### config.mk
export PLATFORM = asap7
export DESIGN_NAME = lcd_frame_scanout
export DESIGN_NICKNAME = d
export VERILOG_FILES = /design/src/rtl/lcd_pkg.sv /design/src/rtl/lcd_scan_fifo.sv /design/src/rtl/lcd_frame_scanout.sv
export SDC_FILE = /design/constraint.sdc
export NUM_CORES = 1
export LEC_CHECK = 0
export BUFFER_PORTS_ARGS = -buffer_cell BUFx2_ASAP7_75t_R
export CAP_MARGIN = 20
export CORE_AREA = 1 1 9.4 9.6
export CORNER = BC
export DETAILED_ROUTE_END_ITERATION = 16
export DIE_AREA = 0 0 10.4 10.6
export PLACE_DENSITY = 0.74
export SLEW_MARGIN = 10
export SYNTH_ARGS = -nofsm -noshare
export SYNTH_HDL_FRONTEND = slang
export SYNTH_SLANG_ARGS = --single-unit
### constraint.sdc
# times in ps, capacitances in fF
create_clock -name clk -period 219 [get_ports clk]
set_input_delay 10.95 -clock clk [delete_from_list [all_inputs] [get_ports clk]]
set_output_delay 10.95 -clock clk [all_outputs]
set_load 2 [all_outputs]
### src/rtl/lcd_pkg.sv
// ---------------------------------------------------------------------------
// lcd_pkg
//   Constants and types shared by the LCD image controller and its scan-out
//   stage. It holds the frame geometry, the pixel and IRAM widths, the default
//   blanking gap and the scan state encoding.
//   It also provides a clog2 helper that never returns 0, so that counters
//   always have a legal width.
// ---------------------------------------------------------------------------
package lcd_pkg;

    localparam int LCD_IMG_W     = 8;   // pixels per line
    localparam int LCD_IMG_H     = 8;   // lines per frame
    localparam int LCD_DATA_W    = 8;   // pixel width
    localparam int LCD_ADDR_W    = 6;   // IRAM address width
    localparam int LCD_BLANK_CYC = 2;   // idle cycles after each line

    typedef enum logic [1:0] {
        ST_IDLE  = 2'd0,
        ST_RUN   = 2'd1,
        ST_BLANK = 2'd2,
        ST_DONE  = 2'd3
    } scan_state_e;

    function automatic int clog2_min1(input int n);
        return (n > 1) ? $clog2(n) : 1;
    endfunction

endpackage

### src/rtl/lcd_scan_fifo.sv
// ---------------------------------------------------------------------------
// lcd_scan_fifo
//   A two-entry pixel FIFO. The head entry is a register that drives the
//   output stream directly. The tail entry is a skid slot that is only
//   occupied while the head is stalled.
// Ports
//   clk, reset      clock, asynchronous active-low reset
//   push, push_data write one pixel (caller guarantees count < 2 or pop)
//   pop             remove the head (caller guarantees count > 0)
//   head_data       current head pixel (registered)
//   count           occupancy, 0..2
// ---------------------------------------------------------------------------
module lcd_scan_fifo
    import lcd_pkg::*;
#(
    parameter int DATA_W = LCD_DATA_W
) (
    input  logic              clk,
    input  logic              reset,
    input  logic              push,
    input  logic [DATA_W-1:0] push_data,
    input  logic              pop,
    output logic [DATA_W-1:0] head_data,
    output logic [1:0]        count
);

    logic [DATA_W-1:0] head_q, head_d;
    logic [DATA_W-1:0] tail_q, tail_d;
    logic [1:0]        count_q, count_d;

    always_comb begin
        head_d  = head_q;
        tail_d  = tail_q;
        count_d = count_q;
        case ({push, pop})
            2'b10: begin
                if (count_q == 2'd0) begin
                    head_d = push_data;
                end else begin
                    tail_d = push_data;
                end
                count_d = count_q + 2'd1;
            end
            2'b01: begin
                head_d  = tail_q;
                count_d = count_q - 2'd1;
            end
            2'b11: begin
                // Occupancy is unchanged; the new pixel lands behind whatever remains.
                if (count_q == 2'd2) begin
                    head_d = tail_q;
                    tail_d = push_data;
                end else begin
                    head_d = push_data;
                end
            end
            default: ;
        endcase
    end

    always_ff @(posedge clk or negedge reset) begin
        if (!reset) begin
            head_q  <= '0;
            tail_q  <= '0;
            count_q <= 2'd0;
        end else begin
            head_q  <= head_d;
            tail_q  <= tail_d;
            count_q <= count_d;
        end
    end

    assign head_data = head_q;
    assign count     = count_q;

endmodule

### src/rtl/lcd_frame_scanout.sv
// ---------------------------------------------------------------------------
// lcd_frame_scanout
//   Reads a finished IMG_W x IMG_H frame back from IRAM and streams it to the
//   panel over a valid/ready link. The block adds sof/eol/eof markers. After
//   every line except the last it inserts a BLANK_CYC idle gap.
// Ports
//   clk, reset            clock, asynchronous active-low reset
//   start, transpose      frame request (IDLE only), column-major scan select
//   ram_rd, ram_addr      IRAM read strobe/address (address holds when idle)
//   ram_q                 IRAM data, valid one cycle after ram_rd
//   pix_valid, pix_ready  stream handshake
//   pix_data              pixel
//   pix_sof/eol/eof       frame/line markers, qualified by pix_valid
//   busy, frame_done      frame in progress / one-cycle completion pulse
// ---------------------------------------------------------------------------
module lcd_frame_scanout
    import lcd_pkg::*;
#(
    parameter int IMG_W     = LCD_IMG_W,
    parameter int IMG_H     = LCD_IMG_H,
    parameter int DATA_W    = LCD_DATA_W,
    parameter int ADDR_W    = LCD_ADDR_W,
    parameter int BLANK_CYC = LCD_BLANK_CYC
) (
    input  logic              clk,
    input  logic              reset,
    input  logic              start,
    input  logic              transpose,
    output logic              ram_rd,
    output logic [ADDR_W-1:0] ram_addr,
    input  logic [DATA_W-1:0] ram_q,
    output logic              pix_valid,
    input  logic              pix_ready,
    output logic [DATA_W-1:0] pix_data,
    output logic              pix_sof,
    output logic              pix_eol,
    output logic              pix_eof,
    output logic              busy,
    output logic              frame_done
);

    localparam int COL_W = clog2_min1(IMG_W);
    localparam int ROW_W = clog2_min1(IMG_H);
    localparam int PIX_N = IMG_W * IMG_H;
    localparam int CNT_W = $clog2(PIX_N + 1);
    localparam int BLK_W = clog2_min1(BLANK_CYC);

    localparam logic [COL_W-1:0] COL_LAST  = COL_W'(IMG_W - 1);
    localparam logic [ROW_W-1:0] ROW_LAST  = ROW_W'(IMG_H - 1);
    localparam logic [BLK_W-1:0] BLK_LAST  = BLK_W'(BLANK_CYC - 1);
    localparam logic [CNT_W-1:0] PIX_TOTAL = CNT_W'(PIX_N);
    // A transposed scan of a non-square image would not be a permutation of IRAM.
    localparam logic             SQUARE    = (IMG_W == IMG_H);

    scan_state_e       state_q, state_d;
    logic              trans_q, trans_d;
    logic [ROW_W-1:0]  f_row_q, f_row_d;
    logic [COL_W-1:0]  f_col_q, f_col_d;
    logic [CNT_W-1:0]  f_cnt_q, f_cnt_d;
    logic [ROW_W-1:0]  o_row_q, o_row_d;
    logic [COL_W-1:0]  o_col_q, o_col_d;
    logic [ADDR_W-1:0] ram_addr_q, ram_addr_d;
    logic              in_flight_q, in_flight_d;
    logic [BLK_W-1:0]  blank_q, blank_d;

    logic [1:0]        fifo_count;
    logic [DATA_W-1:0] fifo_head;
    logic              accept;
    logic              fetch_en;
    logic [2:0]        occupancy;
    logic [ADDR_W-1:0] fetch_addr;

    lcd_scan_fifo #(.DATA_W(DATA_W)) u_fifo (
        .clk       (clk),
        .reset     (reset),
        .push      (in_flight_q),
        .push_data (ram_q),
        .pop       (accept),
        .head_data (fifo_head),
        .count     (fifo_count)
    );

    // The stream is gated by state, so pixels prefetched during BLANK stay hidden.
    assign pix_valid  = (state_q == ST_RUN) && (fifo_count != 2'd0);
    assign accept     = pix_valid && pix_ready;
    assign pix_data   = fifo_head;
    assign pix_sof    = pix_valid && (o_row_q == '0) && (o_col_q == '0);
    assign pix_eol    = pix_valid && (o_col_q == COL_LAST);
    assign pix_eof    = pix_eol && (o_row_q == ROW_LAST);
    assign busy       = (state_q != ST_IDLE);
    assign frame_done = (state_q == ST_DONE);

    // Pixels held plus the read in flight, counted after this cycle's pop.
    // Capping this at 2 means the two-entry FIFO can never overflow.
    // Counting the outgoing pixel as already gone keeps one pixel per cycle
    // flowing when the panel is always ready.
    assign occupancy = {1'b0, fifo_count} + {2'b00, in_flight_q} - {2'b00, accept};
    assign fetch_en  = ((state_q == ST_RUN) || (state_q == ST_BLANK)) && (f_cnt_q < PIX_TOTAL);
    assign ram_rd    = fetch_en && (occupancy < 3'd2);

    assign fetch_addr = trans_q ? (ADDR_W'(f_col_q) * ADDR_W'(IMG_W) + ADDR_W'(f_row_q))
                                : (ADDR_W'(f_row_q) * ADDR_W'(IMG_W) + ADDR_W'(f_col_q));
    assign ram_addr   = ram_rd ? fetch_addr : ram_addr_q;

    always_comb begin
        state_d     = state_q;
        trans_d     = trans_q;
        f_row_d     = f_row_q;
        f_col_d     = f_col_q;
        f_cnt_d     = f_cnt_q;
        o_row_d     = o_row_q;
        o_col_d     = o_col_q;
        ram_addr_d  = ram_addr_q;
        blank_d     = blank_q;
        in_flight_d = ram_rd;

        // The fetch side runs ahead of the output and walks the frame in output order.
        if (ram_rd) begin
            ram_addr_d = fetch_addr;
            f_cnt_d    = f_cnt_q + CNT_W'(1);
            if (f_col_q == COL_LAST) begin
                f_col_d = '0;
                f_row_d = f_row_q + ROW_W'(1);
            end else begin
                f_col_d = f_col_q + COL_W'(1);
            end
        end

        // The output-side position tracks only accepted beats and drives the markers.
        if (accept) begin
            if (o_col_q == COL_LAST) begin
                o_col_d = '0;
                o_row_d = o_row_q + ROW_W'(1);
            end else begin
                o_col_d = o_col_q + COL_W'(1);
            end
        end

        case (state_q)
            ST_IDLE: begin
                if (start) begin
                    state_d = ST_RUN;
                    trans_d = transpose && SQUARE;
                    f_row_d = '0;
                    f_col_d = '0;
                    f_cnt_d = '0;
                    o_row_d = '0;
                    o_col_d = '0;
                end
            end
            ST_RUN: begin
                if (accept && pix_eol) begin
                    if (pix_eof) begin
                        state_d = ST_DONE;
                    end else if (BLANK_CYC > 0) begin
                        state_d = ST_BLANK;
                        blank_d = '0;
                    end
                end
            end
            ST_BLANK: begin
                if (blank_q == BLK_LAST) begin
                    state_d = ST_RUN;
                end else begin
                    blank_d = blank_q + BLK_W'(1);
                end
            end
            default: begin
                state_d = ST_IDLE;
            end
        endcase
    end

    always_ff @(posedge clk or negedge reset) begin
        if (!reset) begin
            state_q     <= ST_IDLE;
            trans_q     <= 1'b0;
            f_row_q     <= '0;
            f_col_q     <= '0;
            f_cnt_q     <= '0;
            o_row_q     <= '0;
            o_col_q     <= '0;
            ram_addr_q  <= '0;
            in_flight_q <= 1'b0;
            blank_q     <= '0;
        end else begin
            state_q     <= state_d;
            trans_q     <= trans_d;
            f_row_q     <= f_row_d;
            f_col_q     <= f_col_d;
            f_cnt_q     <= f_cnt_d;
            o_row_q     <= o_row_d;
            o_col_q     <= o_col_d;
            ram_addr_q  <= ram_addr_d;
            in_flight_q <= in_flight_d;
            blank_q     <= blank_d;
        end
    end

endmodule

### asap7_excerpts/config.mk
# From asap7/config.mk (excerpt)
# The design's config.mk overrides what is set with ?=.
export DONT_USE_CELLS          = *x1p*_ASAP7* *xp*_ASAP7*
export DONT_USE_CELLS          += SDF* ICG*
export PLACE_DENSITY ?= 0.60
export MIN_ROUTING_LAYER       ?= M2
export MIN_CLK_ROUTING_LAYER   ?= M4
export MAX_ROUTING_LAYER       ?= M7
### asap7_excerpts/tech.lef
# From asap7/lef/asap7_tech_1x_201209.lef (excerpt)
LAYER M2
  TYPE ROUTING ;
  DIRECTION HORIZONTAL ;
  WIDTH 0.018 ;
  PITCH 0.045 0.036 ;
END M2
LAYER M3
  TYPE ROUTING ;
  DIRECTION VERTICAL ;
  PITCH 0.036 ;
  WIDTH 0.018 ;
END M3
LAYER M4
  TYPE ROUTING ;
  DIRECTION HORIZONTAL ;
  PITCH 0.048 ;
  WIDTH 0.024 ;
END M4
LAYER M5
  TYPE ROUTING ;
  DIRECTION VERTICAL ;
  PITCH 0.048 ;
  WIDTH 0.024 ;
END M5
LAYER M6
  TYPE ROUTING ;
  DIRECTION HORIZONTAL ;
  PITCH 0.064 ;
  WIDTH 0.032 ;
END M6
LAYER M7
  TYPE ROUTING ;
  DIRECTION VERTICAL ;
  PITCH 0.064 ;
  WIDTH 0.032 ;
  TYPE ROUTING ;
  DIRECTION VERTICAL ;
END M7
# From asap7/lef/asap7sc7p5t_28_R_1x_220121a.lef (excerpt)
SITE asap7sc7p5t
  CLASS CORE ;
  SIZE 0.054 BY 0.270 ;
END asap7sc7p5t
### asap7_excerpts/setRC.tcl
# From asap7/setRC.tcl (excerpt)
# kohm/um and fF/um, for estimates until the routed wires are extracted.
set_layer_rc -layer M2 -resistance 4.62311E-02 -capacitance 1.84542E-01
set_layer_rc -layer M3 -resistance 3.63251E-02 -capacitance 1.53955E-01
set_layer_rc -layer M4 -resistance 2.03083E-02 -capacitance 1.89434E-01
set_layer_rc -layer M5 -resistance 1.93005E-02 -capacitance 1.71593E-01
set_layer_rc -layer M6 -resistance 1.18619E-02 -capacitance 1.76146E-01
set_layer_rc -layer M7 -resistance 1.25311E-02 -capacitance 1.47030E-01
set_wire_rc -signal -resistance 3.23151E-02 -capacitance 1.73323E-01
set_wire_rc -clock -resistance 5.13971E-02 -capacitance 1.44549E-01
### asap7_excerpts/cells.lib
/* Parts of the Liberty data used for synthesis and timing (excerpt, values as in the source).
   Cells: for some kinds of gate, the type with the most total area after synthesis of the first
   run. It also covers part of the worst setup path after synthesis of the first run. Delay tables
   are given for some arcs of that path. Of an arc's conditions, only those that set its delay on
   the path are kept. Units and nominal conditions, the same in each file, are given once.
   Everything else is left out. */
/* asap7/lib/NLDM/asap7sc7p5t_AO_RVT_FF_nldm_211120.lib.gz */
library (asap7sc7p5t_AO_RVT_FF_nldm_211120) {
  delay_model : table_lookup;
  capacitive_load_unit (1,ff);
  leakage_power_unit : "1pW";
  time_unit : "1ps";
  voltage_unit : "1V";
  nom_temperature : 0;
  nom_voltage : 0.77;
  operating_conditions (PVT_0P77V_0C) {
    process : 1;
    temperature : 0;
    voltage : 0.77;
  }
  lu_table_template (delay_template_7x7_x1) {
    variable_1 : input_net_transition;
    variable_2 : total_output_net_capacitance;
  }
  cell (AO21x1_ASAP7_75t_R) {
    area : 0.08748;
    leakage_power () {
      value : 82.0151;
    }
    pin (Y) {
      direction : output;
      function : "(A1 * A2) + (B)";
    }
    pin (A1) {
      direction : input;
      capacitance : 0.620008;
    }
    pin (A2) {
      direction : input;
      capacitance : 0.634173;
    }
    pin (B) {
      direction : input;
      capacitance : 0.634463;
    }
  }
  cell (AOI21x1_ASAP7_75t_R) {
    area : 0.11664;
    pin (Y) {
      direction : output;
      function : "(!A1 * !B) + (!A2 * !B)";
      timing () {
        related_pin : "B";
        timing_sense : negative_unate;
        timing_type : combinational;
        when : "(A1 * !A2)";
        cell_fall (delay_template_7x7_x1) {
          index_1 ("5, 10, 20, 40, 80, 160, 320");
          index_2 ("0.36, 0.72, 1.44, 2.88, 5.76, 11.52, 23.04");
          values ( \
            "4.49521, 5.20291, 6.55455, 9.24786, 14.3432, 24.3733, 44.3596", \
            "5.55736, 6.48864, 8.12205, 10.7903, 15.9704, 26.0171, 45.893", \
            "6.92996, 8.177, 10.2935, 13.6661, 19.081, 29.1646, 49.1058", \
            "8.7669, 10.3678, 13.1575, 17.6704, 24.6527, 35.6503, 55.5246", \
            "11.2195, 13.2521, 16.8531, 22.5878, 32.0359, 46.455, 68.7293", \
            "14.1036, 16.7391, 21.3972, 29.1406, 41.4509, 60.7632, 90.0763", \
            "16.8282, 20.3894, 26.6167, 36.9627, 53.321, 79.154, 118.192" \
          );
        }
      }
    }
    pin (A1) {
      direction : input;
      capacitance : 1.23979;
    }
    pin (A2) {
      direction : input;
      capacitance : 1.08977;
    }
    pin (B) {
      direction : input;
      capacitance : 1.24162;
    }
  }
}
/* asap7/lib/NLDM/asap7sc7p5t_INVBUF_RVT_FF_nldm_220122.lib.gz */
library (asap7sc7p5t_INVBUF_RVT_FF_nldm_211120) {
  lu_table_template (delay_template_7x7_x1) {
    variable_1 : input_net_transition;
    variable_2 : total_output_net_capacitance;
  }
  cell (INVx2_ASAP7_75t_R) {
    area : 0.05832;
    pin (Y) {
      direction : output;
      function : "!A";
      timing () {
        related_pin : "A";
        timing_sense : negative_unate;
        timing_type : combinational;
        cell_rise (delay_template_7x7_x1) {
          index_1 ("5, 10, 20, 40, 80, 160, 320");
          index_2 ("1.44, 2.88, 5.76, 11.52, 23.04, 46.08, 92.16");
          values ( \
            "4.89116, 6.83512, 10.7036, 18.2808, 33.4802, 63.7118, 124.294", \
            "6.27745, 8.52927, 12.3304, 19.9639, 35.1223, 65.3697, 125.889", \
            "8.25895, 11.2629, 15.8389, 23.4689, 38.5453, 68.7406, 129.233", \
            "10.978, 14.9511, 21.1601, 30.3434, 45.7047, 75.9444, 136.188", \
            "14.7425, 20.1642, 28.4331, 40.8575, 59.4439, 89.9515, 150.031", \
            "20.3441, 27.3995, 38.5863, 55.3843, 80.322, 117.479, 178.268", \
            "28.7247, 38.2065, 52.6754, 75.2637, 109.333, 159.068, 234.122" \
          );
        }
      }
    }
    pin (A) {
      direction : input;
      capacitance : 1.32045;
    }
  }
}
/* asap7/lib/NLDM/asap7sc7p5t_OA_RVT_FF_nldm_211120.lib.gz */
library (asap7sc7p5t_OA_RVT_FF_nldm_211120) {
  cell (OA21x2_ASAP7_75t_R) {
    area : 0.10206;
    leakage_power () {
      value : 118.393;
    }
    pin (Y) {
      direction : output;
      function : "(A1 * B) + (A2 * B)";
    }
    pin (A1) {
      direction : input;
      capacitance : 0.618357;
    }
    pin (A2) {
      direction : input;
      capacitance : 0.64849;
    }
    pin (B) {
      direction : input;
      capacitance : 0.636321;
    }
  }
}
/* asap7/lib/NLDM/asap7sc7p5t_SIMPLE_RVT_FF_nldm_211120.lib.gz */
library (asap7sc7p5t_SIMPLE_RVT_FF_nldm_250407) {
  cell (NAND2x1_ASAP7_75t_R) {
    area : 0.08748;
    cell_leakage_power : 73.0228;
    leakage_power () {
      value : 73.0228;
    }
    pin (Y) {
      direction : output;
      function : "(!A) + (!B)";
    }
    pin (A) {
      direction : input;
      capacitance : 1.07898;
    }
    pin (B) {
      direction : input;
      capacitance : 1.08055;
    }
  }
  cell (NOR2x1_ASAP7_75t_R) {
    area : 0.08748;
    cell_leakage_power : 45.8729;
    leakage_power () {
      value : 45.8729;
    }
    pin (Y) {
      direction : output;
      function : "(!A * !B)";
    }
    pin (A) {
      direction : input;
      capacitance : 1.08944;
    }
    pin (B) {
      direction : input;
      capacitance : 1.10419;
    }
  }
}
/* asap7/lib/NLDM/asap7sc7p5t_SEQ_RVT_FF_nldm_220123.lib */
library (asap7sc7p5t_SEQ_RVT_FF_nldm_220123) {
  lu_table_template (delay_template_7x7) {
    variable_1 : input_net_transition;
    variable_2 : total_output_net_capacitance;
  }
  cell (DFFASRHQNx1_ASAP7_75t_R) {
    area : 0.37908;
    leakage_power () {
      value : 190.671;
    }
    pin (QN) {
      direction : output;
      function : "IQN";
      timing () {
        related_pin : "CLK";
        timing_sense : non_unate;
        timing_type : rising_edge;
        cell_fall (delay_template_7x7) {
          index_1 ("5, 10, 20, 40, 80, 160, 320");
          index_2 ("0.72, 1.44, 2.88, 5.76, 11.52, 23.04, 46.08");
          values ( \
            "36.5224, 40.4407, 46.7566, 56.3899, 71.9257, 99.6584, 153.253", \
            "38.0546, 41.9779, 48.2945, 57.9249, 73.4601, 101.169, 154.744", \
            "40.8568, 44.7739, 51.0991, 60.73, 76.2625, 103.966, 157.508", \
            "45.0069, 48.9207, 55.2367, 64.8754, 80.4174, 108.155, 161.747", \
            "50.5199, 54.4289, 60.7485, 70.3828, 85.9414, 113.695, 167.257", \
            "57.7569, 61.6462, 67.9493, 77.5765, 93.1119, 120.851, 174.49", \
            "66.8251, 70.6945, 76.9778, 86.5942, 102.135, 129.85, 183.41" \
          );
        }
      }
    }
    pin (CLK) {
      direction : input;
      capacitance : 0.503152;
    }
    pin (D) {
      direction : input;
      capacitance : 0.623429;
    }
    pin (RESETN) {
      direction : input;
      capacitance : 0.802909;
    }
    pin (SETN) {
      direction : input;
      capacitance : 1.16446;
    }
    ff (IQN,IQNN) {
      clear : "!SETN";
      clocked_on : "CLK";
      next_state : "!D";
      preset : "!RESETN";
    }
  }
}
# Yosys cells after proc, flatten, opt, wreduce, memory -nomap -nowiden
# Index checks and enable logic that the tools add are counted.
[totals]
elab_cells = 106
ramBits = 0
latch_bits = 0
romBits = 0
n_memories = 0
input_bits = 13
reg_bits = 48
[classes]
order_cmp = 2
shift = 0
muxes = 37
bitwise_logic = 0
div = 0
multipliers = 0
n_eq_ne = 17
add_sub_neg = 12
n_reduce_logical = 25
[op_table]
columns = ["op", "n"]
rows = [
  ["3-bit 2-to-1 mux", 16],
  ["8-bit 2-to-1 mux", 4],
  ["8-bit case mux with 3 select lines", 1],
  ["7-bit 2-to-1 mux", 3],
  ["8-bit case mux with 2 select lines", 1],
  ["3-bit by 1-bit adder with 3-bit output (second input constant)", 4],
  ["6-bit by 3-bit adder with 6-bit output", 2],
  ["6-bit 2-to-1 mux", 2],
  ["2-bit equality test (second input constant)", 5],
  ["2-bit nonzero test", 5],
  ["3-bit equality test (second input constant)", 3],
  ["1-bit logical AND", 9],
  ["3-bit AND reduction", 3],
  ["2-bit != test (second input constant)", 4],
  ["7-bit by 1-bit adder with 7-bit output (second input constant)", 1],
  ["7-bit less-than comparator (second input constant)", 1],
  ["3-bit logical NOT", 2],
  ["2-bit 2-to-1 mux", 3],
  ["2-bit by 1-bit != test with 1-bit output (second input constant)", 3],
  ["2-bit case mux with 3 select lines", 1],
  ["2-bit by 1-bit equality test with 1-bit output (second input constant)", 2],
  ["2-bit logical NOT", 2],
  ["1-bit 2-to-1 mux", 4],
  ["2-bit case mux with 2 select lines", 1],
  ["other kinds (10)", 11],
]

# Depth between registers and ports, before layout
# Gate-level depths: netlist of the first run.
[logic_depth]
word_depth = 9
mapped_depth = 8
mapped_depth_nobuf = 6

# By module
# From an unflattened synthesis of the first run, not the netlist that was laid out.
[unflattened]
cells_unflattened = 279
hier_area_um2 = 40.751
[by_module_without_submodules]
columns = ["module", "area_each_um2", "seq_area_each_um2", "instances", "cells_each"]
rows = [
  ["lcd_frame_scanout", 26.463, 11.372, 1, 184],
  ["lcd_scan_fifo", 14.288, 6.823, 1, 95],
]

# Worst setup path after synthesis of the first run
# OpenSTA, ideal clock, no wires.
[synth_path]
path_kind = "reg-to-reg"
startpoint = "reg state_q[0]"
endpoint = "reg u_fifo.head_q[6] (netlist: u_fifo.head_data[6])"
required_time_ps = 204.3
stages_incl_launch_ff = 8
arrival_time_ps = 191.9
path_buffers = 2
period_less_slack_ps = 206.6
setup_slack_ps = 12.4
setup_time_ps = 14.7
cell_sequence = "DFFASRHQNx1 > BUFx3 > INVx2 > AND4x1 > AOI21x1 > BUFx3 > NAND2x1 > OA21x2"
[synth_between]
elab_chain_cells = 6
word_cells_on_any_way = 10
[synth_rtl]
columns = ["element", "line", "source"]
rows = [
  ["start, declared", "lcd_frame_scanout.sv:55", "scan_state_e state_q, state_d;"],
  ["start signal, assigned", "lcd_frame_scanout.sv:187", "state_q <= state_d;"],
  ["2-bit by 1-bit equality test with 1-bit output (*)", "lcd_frame_scanout.sv:84", "assign pix_valid = (state_q == ST_RUN) && (fifo_count != 2'd0);"],
  ["1-bit logical AND (*)", "lcd_frame_scanout.sv:84", ""],
  ["1-bit logical AND (*)", "lcd_frame_scanout.sv:85", "assign accept = pix_valid && pix_ready;"],
  ["2-bit equality test or 2-bit by 1-bit equality test with 1-bit output (tied branches)", "lcd_scan_fifo.sv:35", "case ({push, pop})"],
  ["2-bit by 1-bit != test with 1-bit output (no source line) or 3-bit nonzero test (tied branches)", "n/a", ""],
  ["2-bit AND reduction (no source line)", "n/a", ""],
  ["end signal, assigned", "lcd_scan_fifo.sv:63", "head_q <= '0;"],
  ["end signal, assigned", "lcd_scan_fifo.sv:67", "head_q <= head_d;"],
  ["end, declared", "lcd_scan_fifo.sv:27", "logic [DATA_W-1:0] head_q, head_d;"],
]
# Every way passes the cells marked *; elsewhere a longest branch is shown, timed or not.
# A chain may end at the register's enable or synchronous reset.

# Worst setup path in the final report of the first run
[layout_path]
startpoint = "reg state_q[1]"
endpoint = "out ram_addr[1]"
[layout_between]
elab_chain_cells = 7
word_cells_on_any_way = 10
[layout_rtl]
columns = ["element", "line", "source"]
rows = [
  ["2-bit by 1-bit equality test with 1-bit output", "lcd_frame_scanout.sv:84, lcd_frame_scanout.sv:98", ""],
  ["1-bit logical AND", "lcd_frame_scanout.sv:84", ""],
  ["1-bit logical AND", "lcd_frame_scanout.sv:85", ""],
  ["3-bit by 1-bit subtractor with 3-bit output", "lcd_frame_scanout.sv:97", "assign occupancy = {1'b0, fifo_count} + {2'b00, in_flight_q} - {2'b00, accept};"],
  ["3-bit by 2-bit less-than comparator with 1-bit output", "lcd_frame_scanout.sv:99", "assign ram_rd = fetch_en && (occupancy < 3'd2);"],
  ["1-bit logical AND (*)", "lcd_frame_scanout.sv:99", ""],
  ["6-bit 2-to-1 mux (*)", "lcd_frame_scanout.sv:103", "assign ram_addr = ram_rd ? fetch_addr : ram_addr_q;"],
  ["end, declared", "lcd_frame_scanout.sv:30", "output logic [ADDR_W-1:0] ram_addr,"],
]
# Marks and branches as above.

# Use of the excerpt's cells after synthesis of the first run
[synth_cell_usage]
columns = ["cell_type", "n", "total_area_um2"]
rows = [
  ["DFFASRHQNx1", 48, 18.196],
  ["OA21x2", 30, 3.062],
  ["NAND2x1", 32, 2.799],
  ["AO21x1", 15, 1.312],
  ["NOR2x1", 13, 1.137],
  ["INVx2", 3, 0.175],
  ["AOI21x1", 1, 0.117],
  ["other types (22)", 108, 10.221],
  ["total", 250, 37.019],
]

# Cell delays on the worst setup path before layout of the first run
# OpenSTA, ideal clock, no wires.
[synth_launch]
path_kind = "reg-to-reg"
launch_clk_at_ps = 0.0
[synth_arcs]
columns = ["cell_type", "pins", "edge_in_out", "in_slew_ps", "output_load_fF", "arc_delay_ps"]
rows = [
  ["DFFASRHQNx1", "CLK->QN", "rise->fall", 0.0, 2.39, 43.1],
  ["BUFx3", "A->Y", "fall->fall", 24.2, 7.95, 24.0],
  ["INVx2", "A->Y", "fall->rise", 16.6, 2.52, 9.6],
  ["AND4x1", "C->Y", "rise->rise", 11.7, 5.21, 36.7],
  ["AOI21x1", "B->Y", "rise->fall", 36.2, 7.18, 26.3],
  ["BUFx3", "A->Y", "fall->fall", 37.2, 7.71, 27.0],
  ["NAND2x1", "B->Y", "fall->rise", 16.7, 0.64, 9.0],
  ["OA21x2", "B->Y", "rise->rise", 12.5, 0.62, 16.1],
]
[synth_capture]
arrival_time_ps = 191.9
required_time_ps = 204.3
setup_slack_ps = 12.4

==> reports/results.tsv, run 1 <==
stage	metric	value	unit
run_status	status	complete, but fails checks	
run_status	failing checks	negative setup slack	
power_and_ir_drop	net switching power figure	0.000830	W
sta	worst hold slack	3.58	ps
power_and_ir_drop	VDD IR-drop max	9.40	mV
synth	post-synth top area share	0.492	
layout	area grow syn2layout	25.7	%
layout	ratio of cells with drive above 1 in the final layout	0.405	
power_and_ir_drop	Flop pwr share	0.340	
sta	Setup Skew	3.89	ps
die	Core Region	70.1	µm²
global_route	GRT Total Usage	0.0751	
placed_design	Port Buffers	33	
route	Vias/cell	5.99	
clocking	CTS tree	built	
sta	fmax	4.13	GHz
setup_path	critical path type	reg -> out	
synth	FF+latch count, synth	48	
synth	ys flop type	DFFASRHQNx1	
sta	setup ws final	-23.4	ps
global_route	GR Overflow Total	0	
setup_path	CP arrival	231	ps
synth	count leader, synth	DFFASRHQNx1	
sta	Final Slew Violations	0	
synth	Synth area leaders	DFFASRHQNx1 (49%), OA21x2 (8.3%), NAND2x1 (7.6%), AO21x1 (3.5%), OAI21x1 (3.2%)	
route	1st-iter DRT viols	48	
setup_path	flop2flop setup slack	-4	ps
die	die width	10.4	µm
synth	synth cell count leaders	DFFASRHQNx1 (48), NAND2x1 (32), OA21x2 (30)	
synth	area leader, netlist	DFFASRHQNx1	
route	Total Wirelength	645	µm
power_and_ir_drop	pwr/cell area	46700	nW/µm²
power_and_ir_drop	Comb power frac	0.584	
worst_hold_path	worst hold path type	in -> reg	
clocking	worst skew pair latency	41	ps
die	Initial Utilization	0.528	
synth	syn avg cell area	0.148	µm²
sta	Worst-Margin Slew	157	ps
setup_path	Worst setup EP type	output pin	
die	die area	110	µm²
sta	unrepaired setup endpoints after global routing	yes	
layout	fin nets	377	
clocking	total CTS buffers	5	
placed_design	gpl congestion	0.519	
power_and_ir_drop	Pleak	23.1	nW
clocking	clock slew at reported path FFs	31	ps
route	Via Count	2558	
sta	final hold violations	0	
route	Wirelength per Cell	1.51	µm
synth	Yosys cell types	29	
synth	Synth Cell Area	37.0	µm²
die	Die Ht	10.6	µm
setup_path	R2R cell count	8	
sta	Final Cycle Share	1.11	
clocking	TritonCTS Sinks	48	
setup_path	Worst Path Required	208	ps
synth	Ys Warns	1	
worst_hold_path	end of the worst hold path	trans_q	
setup_path	CP Max Fanout	8	
placed_design	placed wire-length estimate	440	µm
setup_path	crit path launch type	register	
die	FP Rows	31	
sta	Setup TNS	-164	ps
setup_path	R2R Path End	f_cnt_q[5]	
power_and_ir_drop	part of the power in the clock network	0.077	
worst_hold_path	HP Start	transpose	
worst_hold_path	Hold Crit Depth	4	
die	Ports	34	
layout	Final Util	0.664	
synth	sequential element share of the synthesized area	0.492	
route	Routed Antenna Nets	0	
power_and_ir_drop	Internal	0.00134	W
clocking	clk root buf	BUFx2	
route	DRC Markers	0	
synth	Post-synth ARST share	1.00	
global_route	vias in the first global route	2489	
sta	Worst slew margin	0.510	
global_route	global-route wire length before repair	1110	µm
synth	Post-Syn Instances	250	
flow_run	max-cap violations	0	
setup_path	worst r2r src	state_q[0]	
sta	Final min period	242	ps
power_and_ir_drop	sw frac	0.382	
sta	# setup viols final	11	
route	TritonRoute pass-1 iters	3	
clocking	CTS H-Tree Depth	2	
global_route	largest net degree at the start of global routing	49	
layout	diode count	0	
clocking	CTS Buffer Depth	2	
-- metal layers --
layer / wire length [µm] / global-route usage / vias to the layer above / share of wire
M7: 0 / 0 / - / 0
M6: 0 / 0 / 0 / 0
M5: 18 / 0.0181 / 0 / 0.028
M4: 51 / 0.0218 / 21 / 0.079
M3: 315 / 0.151 / 128 / 0.49
M2: 260 / 0.176 / 1401 / 0.40
M1: - / - / 1008 / -
-- critical path: stages (launching register included) --
cell and delay (ps):
DFFASRHQNx1 58, INVx2 15, OR5x1 28, AO221x2 30
BUFx6f 18, NAND2x1 8, OA21x2 18, BUFx3 14
-- worst max path at each step --
| stage | from | to | slack [ps] | depth (start not counted) |
|---|---|---|---|---|
| detailed placement | state_q[0] | f_cnt_q[5] | 9 | 7 |
| CTS | state_q[1] | ram_addr[3] | -23 | 7 |
| global placement | state_q[0] | f_cnt_q[5] | 10 | 7 |
| floorplan | state_q[0] | u_fifo.head_data[6] | 12 | 7 |
| global route | state_q[1] | ram_addr[4] | -32 | 7 |
| finish | state_q[1] | ram_addr[1] | -23 | 7 |
-- state kept, by name, indices dropped and copies added, names as in the netlist --
| signal | flops |
|---|---|
| blank_q | 1 |
| f_cnt_q | 7 |
| f_col_q | 3 |
| f_row_q | 3 |
| in_flight_q | 1 |
| o_col_q | 3 |
| o_row_q | 3 |
| ram_addr_q | 6 |
| state_q | 2 |
| trans_q | 1 |
| u_fifo.count | 2 |
| u_fifo.head_data | 8 |
| u_fifo.tail_q | 8 |
-- layout by cell type (no fill, tap or decap), types with 2 or more instances in the layout --
cell	n
AND2x2	8
AND3x1	8
AND4x1	3
AO21x1	15
BUFx2	54
BUFx3	22
BUFx6f	4
DFFASRHQNx1	48
INVx1	23
INVx2	2
NAND2x1	31
NOR2x1	13
NOR3x1	2
OA211x2	8
OA21x2	30
OAI21x1	10
OR2x2	6
OR3x1	8
OR5x1	4
TIEHIx1	48
XNOR2x2	6
XOR2x2	2
-- cell type report --
class / instances / area [µm²]
clock buffer: 8 / 0.685
tap: 62 / 1.81
timing repair buffer: 73 / 5.93
fill: 388 / 23.5
tie: 48 / 2.10
multi-input combinational: 162 / 16.6
sequential: 48 / 18.2
inverter: 26 / 1.20
-- through the flow --
| step | cell area, µm² | setup WS [ps] | cells | total power (W) |
|---|---|---|---|---|
| 2_1_floorplan | 39.1 | 12.4 | 297 | 0.00183 |
| 3_3_place_gp | 43.3 | 9.64 | 391 | 0.00192 |
| 3_5_place_dp | 43.3 | 9.16 | 391 | 0.00193 |
| 4_1_cts | 46.2 | -23.2 | 425 | 0.00216 |
| 5_1_grt | 46.5 | -32.2 | 427 | 0.00225 |
| 6_report | 46.5 | -23.4 | 427 | 0.00217 |
-- power groups by stage --
stage / registers, W / logic (W) / clock network (W)
floorplan: 0.000730 / 0.00110 / 0
global placement: 0.000748 / 0.00117 / 0
detailed placement: 0.000750 / 0.00118 / 0
finish: 0.000737 / 0.00127 / 0.000167
CTS: 0.000737 / 0.00126 / 0.000166
global route: 0.000750 / 0.00132 / 0.000174
-- logic make-up after synthesis --
group	after synthesis	share of synthesized area
xor gates and xnor gates	9	0.0394
other	1	0.00118
AOI/OAI and AO/OA	68	0.195
and+or+nand+nor	85	0.209
buffers and inverters	39	0.0634
DFF	48	0.492
-- repair_timing --
| item | 4_1_cts | 5_1_grt |
|---|---|---|
| hold buffers | 22 | 0 |
| endpoints found under the hold margin | 20 | 0 |
| setup endpoints to repair | 8 | 14 |
| setup buffers | 4 | 2 |
| pin swaps | 4 | 1 |
| gates resized for setup | 8 | 5 |
(Power assumes the default switching activity.)
==> run 2: changes to the inputs <==
Settings changed: CTS_BUF_LIST from default to BUFx2_ASAP7_75t_R BUFx4_ASAP7_75t_R BUFx8_ASAP7_75t_R, PLACE_DENSITY 0.74 to 0.75.
==> run 2 against run 1 <==
The flow still finishes with violations (negative setup slack). Clock power fell by 10%. Final area rose by 5.0%. Register-to-register slack lost 11 ps. Core utilization is 3.3 points higher. Fmax down 2.8%. Hold slack hardly changed. Combinational power rose by 19%. Die area stayed put.
==> reports/results.tsv, run 2 (same netlist as run 1, synthesis figures left out) <==
stage	metric	value	unit
power_and_ir_drop	pwr/cell area	49100	nW/µm²
die	Core Region	70.1	µm²
die	die area	110	µm²
route	wl on M2	258	µm
clocking	total CTS buffers	5	
setup_path	Worst Path Required	208	ps
placed_design	Port Buffers	33	
setup_path	worst-path cell chain	XNOR2x1 > OR3x1 > AO221x2 > BUFx6f > NAND2x1 > OA21x2 > BUFx3	
sta	Final Cycle Share	1.14	
global_route	global-route wire length before repair	1100	µm
sta	final hold violations	0	
layout	ratio of cells with drive above 1 in the final layout	0.433	
route	Via Count	2620	
setup_path	R2R cell count	9	
setup_path	Worst Path Buf+Inv	2	
placed_design	placed wire-length estimate	439	µm
setup_path	R2R Path End	f_cnt_q[3]	
setup_path	CP Max Fanout	6	
layout	FILL cells	380	
global_route	GR Overflow Total	0	
power_and_ir_drop	Internal	0.00150	W
clocking	CTS tree	built	
clocking	CTS H-Tree Depth	2	
power_and_ir_drop	sw frac	0.375	
setup_path	Worst setup EP type	output pin	
setup_path	flop2flop setup slack	-15	ps
worst_hold_path	worst hold path type	in -> async	
clocking	TritonCTS Sinks	48	
route	Routed Antenna Nets	0	
clocking	CTS Buffer Depth	2	
global_route	largest net degree at the start of global routing	49	
sta	Final Slew Violations	0	
sta	Setup Skew	4.02	ps
die	FP Rows	31	
global_route	GRT Total Usage	0.0755	
clocking	clock slew at reported path FFs	33	ps
power_and_ir_drop	VDD IR-drop max	10.7	mV
power_and_ir_drop	net switching power figure	0.000901	W
die	Ports	34	
placed_design	worst slack, placed	4.96	ps
layout	multi-input logic area	16.8	µm²
setup_path	worst r2r src	state_q[1]	
layout	diode count	0	
setup_path	slowest stage cell, crit path	DFFASRHQNx1	
setup_path	CP top delay family	flip-flops	
route	Wirelength per Cell	1.51	µm
die	Die Ht	10.6	µm
run_status	failing checks	negative setup slack	
layout	FF/Latch Area	18.2	µm²
route	DRC Markers	0	
route	Vias/cell	5.94	
sta	fmax	4.01	GHz
power_and_ir_drop	Flop pwr share	0.309	
clocking	clk root buf	BUFx2	
setup_path	critical path type	reg -> out	
placed_design	DP Area	43.3	µm²
sta	setup ws final	-30.4	ps
power_and_ir_drop	Comb power frac	0.628	
layout	most common cell after layout, fill and taps aside	BUFx2	
setup_path	CP arrival	238	ps
die	die width	10.4	µm
sta	Final min period	249	ps
layout	area grow syn2layout	32.0	%
run_status	status	complete, but fails checks	
layout	fin nets	391	
clocking	worst skew pair latency	42	ps
route	M3 wire len	327	µm
setup_path	max incr delay on CP	60	ps
route	TritonRoute pass-1 iters	2	
power_and_ir_drop	part of the power in the clock network	0.063	
sta	Worst slew margin	0.498	
layout	most frequent cells in the layout	BUFx2 (52), DFFASRHQNx1 (48), TIEHIx1 (48), NAND2x1 (31), OA21x2 (30)	
sta	# setup viols final	19	
route	wire length on M4	62	µm
global_route	vias in the first global route	2447	
flow_run	max-cap violations	0	
die	Initial Utilization	0.528	
power_and_ir_drop	Pleak	25.5	nW
sta	Setup TNS	-321	ps
sta	unrepaired setup endpoints after global routing	yes	
placed_design	gpl congestion	0.541	
route	1st-iter DRT viols	50	
layout	post-route cell area	48.9	µm²
route	Total Wirelength	668	µm
setup_path	crit path launch type	register	
sta	Worst-Margin Slew	161	ps
run 2: metrics by stage:
stage                     hold WS, ps   util  instances  total power, W
after CTS                       0.473  0.675        434         0.00227
after global placement           25.9  0.618        391         0.00191
final                            3.59  0.697        441         0.00240
after global routing             3.98  0.697        441         0.00248
after floorplan                 -5.95      -        297         0.00183
after detailed placement         25.9  0.618        391         0.00192
run 2: worst reg2reg max path: stages, from the launching register on:
cell and delay (ps):
DFFASRHQNx1 60, XNOR2x1 22, OR3x1 21, AO221x2 33
BUFx6f 19, BUFx6f 13, BUFx6f 12, BUFx12f 13
OAI21x1 8, OA211x2 21
run 2: worst max path at each step:
stage | depth (start not counted) | to | startpoint | slack, ps
floorplan | 7 | u_fifo.head_data[6] | state_q[0] | 12
global placement | 7 | ram_addr[2] | state_q[1] | 9
detailed placement | 7 | ram_addr[5] | state_q[1] | 5
CTS | 7 | ram_addr[0] | state_q[1] | -33
global route | 7 | ram_addr[5] | state_q[1] | -38
finish | 7 | ram_addr[5] | state_q[1] | -30
run 2: repair_timing:
item	in CTS	in global routing
endpoints found under the setup margin	7	28
hold endpoints to repair	38	1
pin swaps	11	4
hold buffers	22	1
resized for setup	26	21
gates cloned	1	0
setup buffers	12	9
run 2: metal layers:
metal | global-route usage | part of all wire
M6 | 0 | 0
M4 | 0.0239 | 0.093
M5 | 0.0212 | 0.028
M2 | 0.169 | 0.39
M3 | 0.155 | 0.49
M7 | 0 | 0
run 2: cell type report:
type	count	share of cell area
clock inverters	3	0.00448
multi-input cells	162	0.345
well taps	62	0.0370
inverters	26	0.0254
flip-flops and latches	48	0.372
repair buffers	87	0.166
tie cells	48	0.0430
clock buffers	5	0.00746
run 2: power by group through the flow:
stage	logic (W)	clock network (W)	registers, W
floorplan	0.00110	0	0.000730
global placement	0.00116	0	0.000747
detailed placement	0.00118	0	0.000749
CTS	0.00138	0.000153	0.000738
global route	0.00156	0.000160	0.000753
finish	0.00151	0.000150	0.000741
==> run 3: changes to the inputs <==
Settings changed: CORE_AREA 1 1 9.4 9.6 to 1 1 10.2 10.4, DIE_AREA 0 0 10.4 10.6 to 0 0 11.2 11.4, PLACE_DENSITY 0.75 to 0.65.
==> run 3 against run 2 <==
The run still ends with negative setup slack unresolved. Wire length increased by 0.15%. Combinational power shrank 5%. Count of clock-buffer cells in the layout increased by 2. Setup slack better by 6.7 ps. Clock skew is 0.34 ps lower. Total power is 2.3% lower. First-iteration DRC count up 24%. Core utilization is 12 points lower. Hold slack better by 0.34 ps. Die area increased by 16%.
==> reports/results.tsv, run 3 (same netlist as run 1, synthesis figures left out) <==
stage	metric	value	unit
run_status	status	complete, but fails checks	
run_status	failing checks	negative setup slack	
setup_path	critical path type	reg -> out	
flow_run	max-cap violations	0	
global_route	GR Overflow Total	0	
power_and_ir_drop	Pleak	24.9	nW
clocking	CTS tree	built	
setup_path	slowest stage cell, crit path	DFFASRHQNx1	
setup_path	worst-path cell chain	INVx2 > OR5x1 > AO221x2 > BUFx6f > NAND2x1 > OA21x2 > BUFx3	
sta	Worst-Margin Slew	164	ps
clocking	worst skew pair latency	41	ps
layout	post-route cell area	48.5	µm²
placed_design	placed cell count	399	
layout	diode count	0	
layout	multi-input logic area	16.7	µm²
sta	# setup viols final	18	
sta	unrepaired setup endpoints after global routing	yes	
route	1st-iter DRT viols	62	
route	Vias/cell	5.95	
clocking	CTS H-Tree Depth	2	
die	Initial Utilization	0.442	
route	TritonRoute pass-1 iters	2	
placed_design	Port Buffers	33	
die	Core Region	83.8	µm²
die	Die Ht	11.4	µm
layout	most frequent cells in the layout	BUFx2 (52), DFFASRHQNx1 (48), TIEHIx1 (48), NAND2x1 (32), OA21x2 (30)	
layout	area grow syn2layout	31.0	%
clocking	CTS Buffer Depth	2	
worst_hold_path	worst hold path type	in -> reg	
setup_path	max incr delay on CP	59	ps
setup_path	CP arrival	232	ps
setup_path	Worst setup EP type	output pin	
global_route	vias in the first global route	2474	
die	die width	11.2	µm
sta	Worst slew margin	0.489	
setup_path	crit path launch type	register	
global_route	global-route wire length before repair	1110	µm
sta	setup ws final	-23.6	ps
route	DRC Markers	0	
sta	Final Slew Violations	0	
sta	Final Cycle Share	1.11	
sta	worst hold slack	3.93	ps
route	Via Count	2643	
route	Total Wirelength	669	µm
sta	final hold violations	0	
layout	Final Instance Count excl. Fillers	444	
placed_design	gpl congestion	0.526	
clocking	clock slew at reported path FFs	31	ps
layout	ratio of cells with drive above 1 in the final layout	0.423	
layout	most common cell after layout, fill and taps aside	BUFx2	
power_and_ir_drop	pwr/cell area	48300	nW/µm²
power_and_ir_drop	Tot Pwr	0.00234	W
setup_path	Worst Path Required	208	ps
global_route	largest net degree at the start of global routing	49	
setup_path	CP Max Fanout	7	
route	Routed Antenna Nets	0	
die	Ports	34	
sta	Setup Skew	3.68	ps
clocking	TritonCTS Sinks	48	
clocking	total CTS buffers	5	
clocking	clk root buf	BUFx2	
power_and_ir_drop	VDD IR-drop max	10.2	mV
route	Wirelength per Cell	1.51	µm
layout	FF/Latch Area	18.2	µm²
sta	fmax	4.12	GHz
sta	Final min period	243	ps
layout	fin nets	388	
layout	FILL cells	455	
layout	Final Util	0.579	
placed_design	placed wire-length estimate	447	µm
die	FP Rows	34	
global_route	GRT Total Usage	0.0649	
die	die area	128	µm²
placed_design	DP Area	43.6	µm²
==> run 3: cell type report <==
cell class,instances,area share
repair buffers,84,0.156
tie cells,48,0.0433
flip-flops and latches,48,0.375
multi-input cells,162,0.345
inverters,26,0.0258
clock inverters,1,0.00180
well taps,68,0.0409
clock buffers,7,0.0126
==> run 3: final timing paths <==
check | from | endpoint | slack [ps] | depth (start not counted)
max reg2reg | state_q[0] | f_row_q[2] | -15 | 10
min | transpose | trans_q | 4 | 4
max | state_q[1] | ram_addr[5] | -24 | 7
min in group asynchronous | reset | ram_addr_q[1] | 6 | 2
max in group asynchronous | reset | o_row_q[1] | 179 | 2
min reg2reg | f_cnt_q[6] | f_cnt_q[6] | 40 | 1
==> run 3: critical path: cells and delay by family (launching register included) <==
family                 cells  cell delay, ps
flip-flops                 1              59
AND/OR/NAND/NOR            2              36
buffers and inverters      3              46
AO/OA/AOI/OAI              2              47
==> run 3: timing repair <==
action,in CTS,in global routing
pin swaps,4,14
gates resized for setup,9,27
cloned,1,0
setup buffers,6,8
hold endpoints to repair,26,0
hold buffers,22,0
setup endpoints to repair,8,16
==> run 3: metal layers <==
| layer | routed length [µm] | track usage | vias up |
|---|---|---|---|
| M6 | 0 | 0 | 0 |
| M2 | 266 | 0.150 | 1476 |
| M3 | 333 | 0.130 | 116 |
| M5 | 17 | 0.0185 | 0 |
| M7 | 0 | 0 | - |
| M4 | 50 | 0.0200 | 22 |
| M1 | - | - | 1029 |
==> run 3: per-stage QoR <==
stage	worst slack, ps	setup TNS [ps]
final	-23.6	-250
after global routing	-31.7	-379
after CTS	-24.4	-174
after detailed placement	9.39	0
after global placement	11.9	0
after floorplan	12.4	0
==> run 3: power breakdown <==
| part | leakage (nW) | total (W) | internal [W] | switching, W |
|---|---|---|---|---|
| clock | 0.478 | 0.000168 | 0.0000607 | 0.000108 |
| combinational | 18.8 | 0.00144 | 0.000844 | 0.000598 |
| sequential | 5.61 | 0.000734 | 0.000567 | 0.000168 |
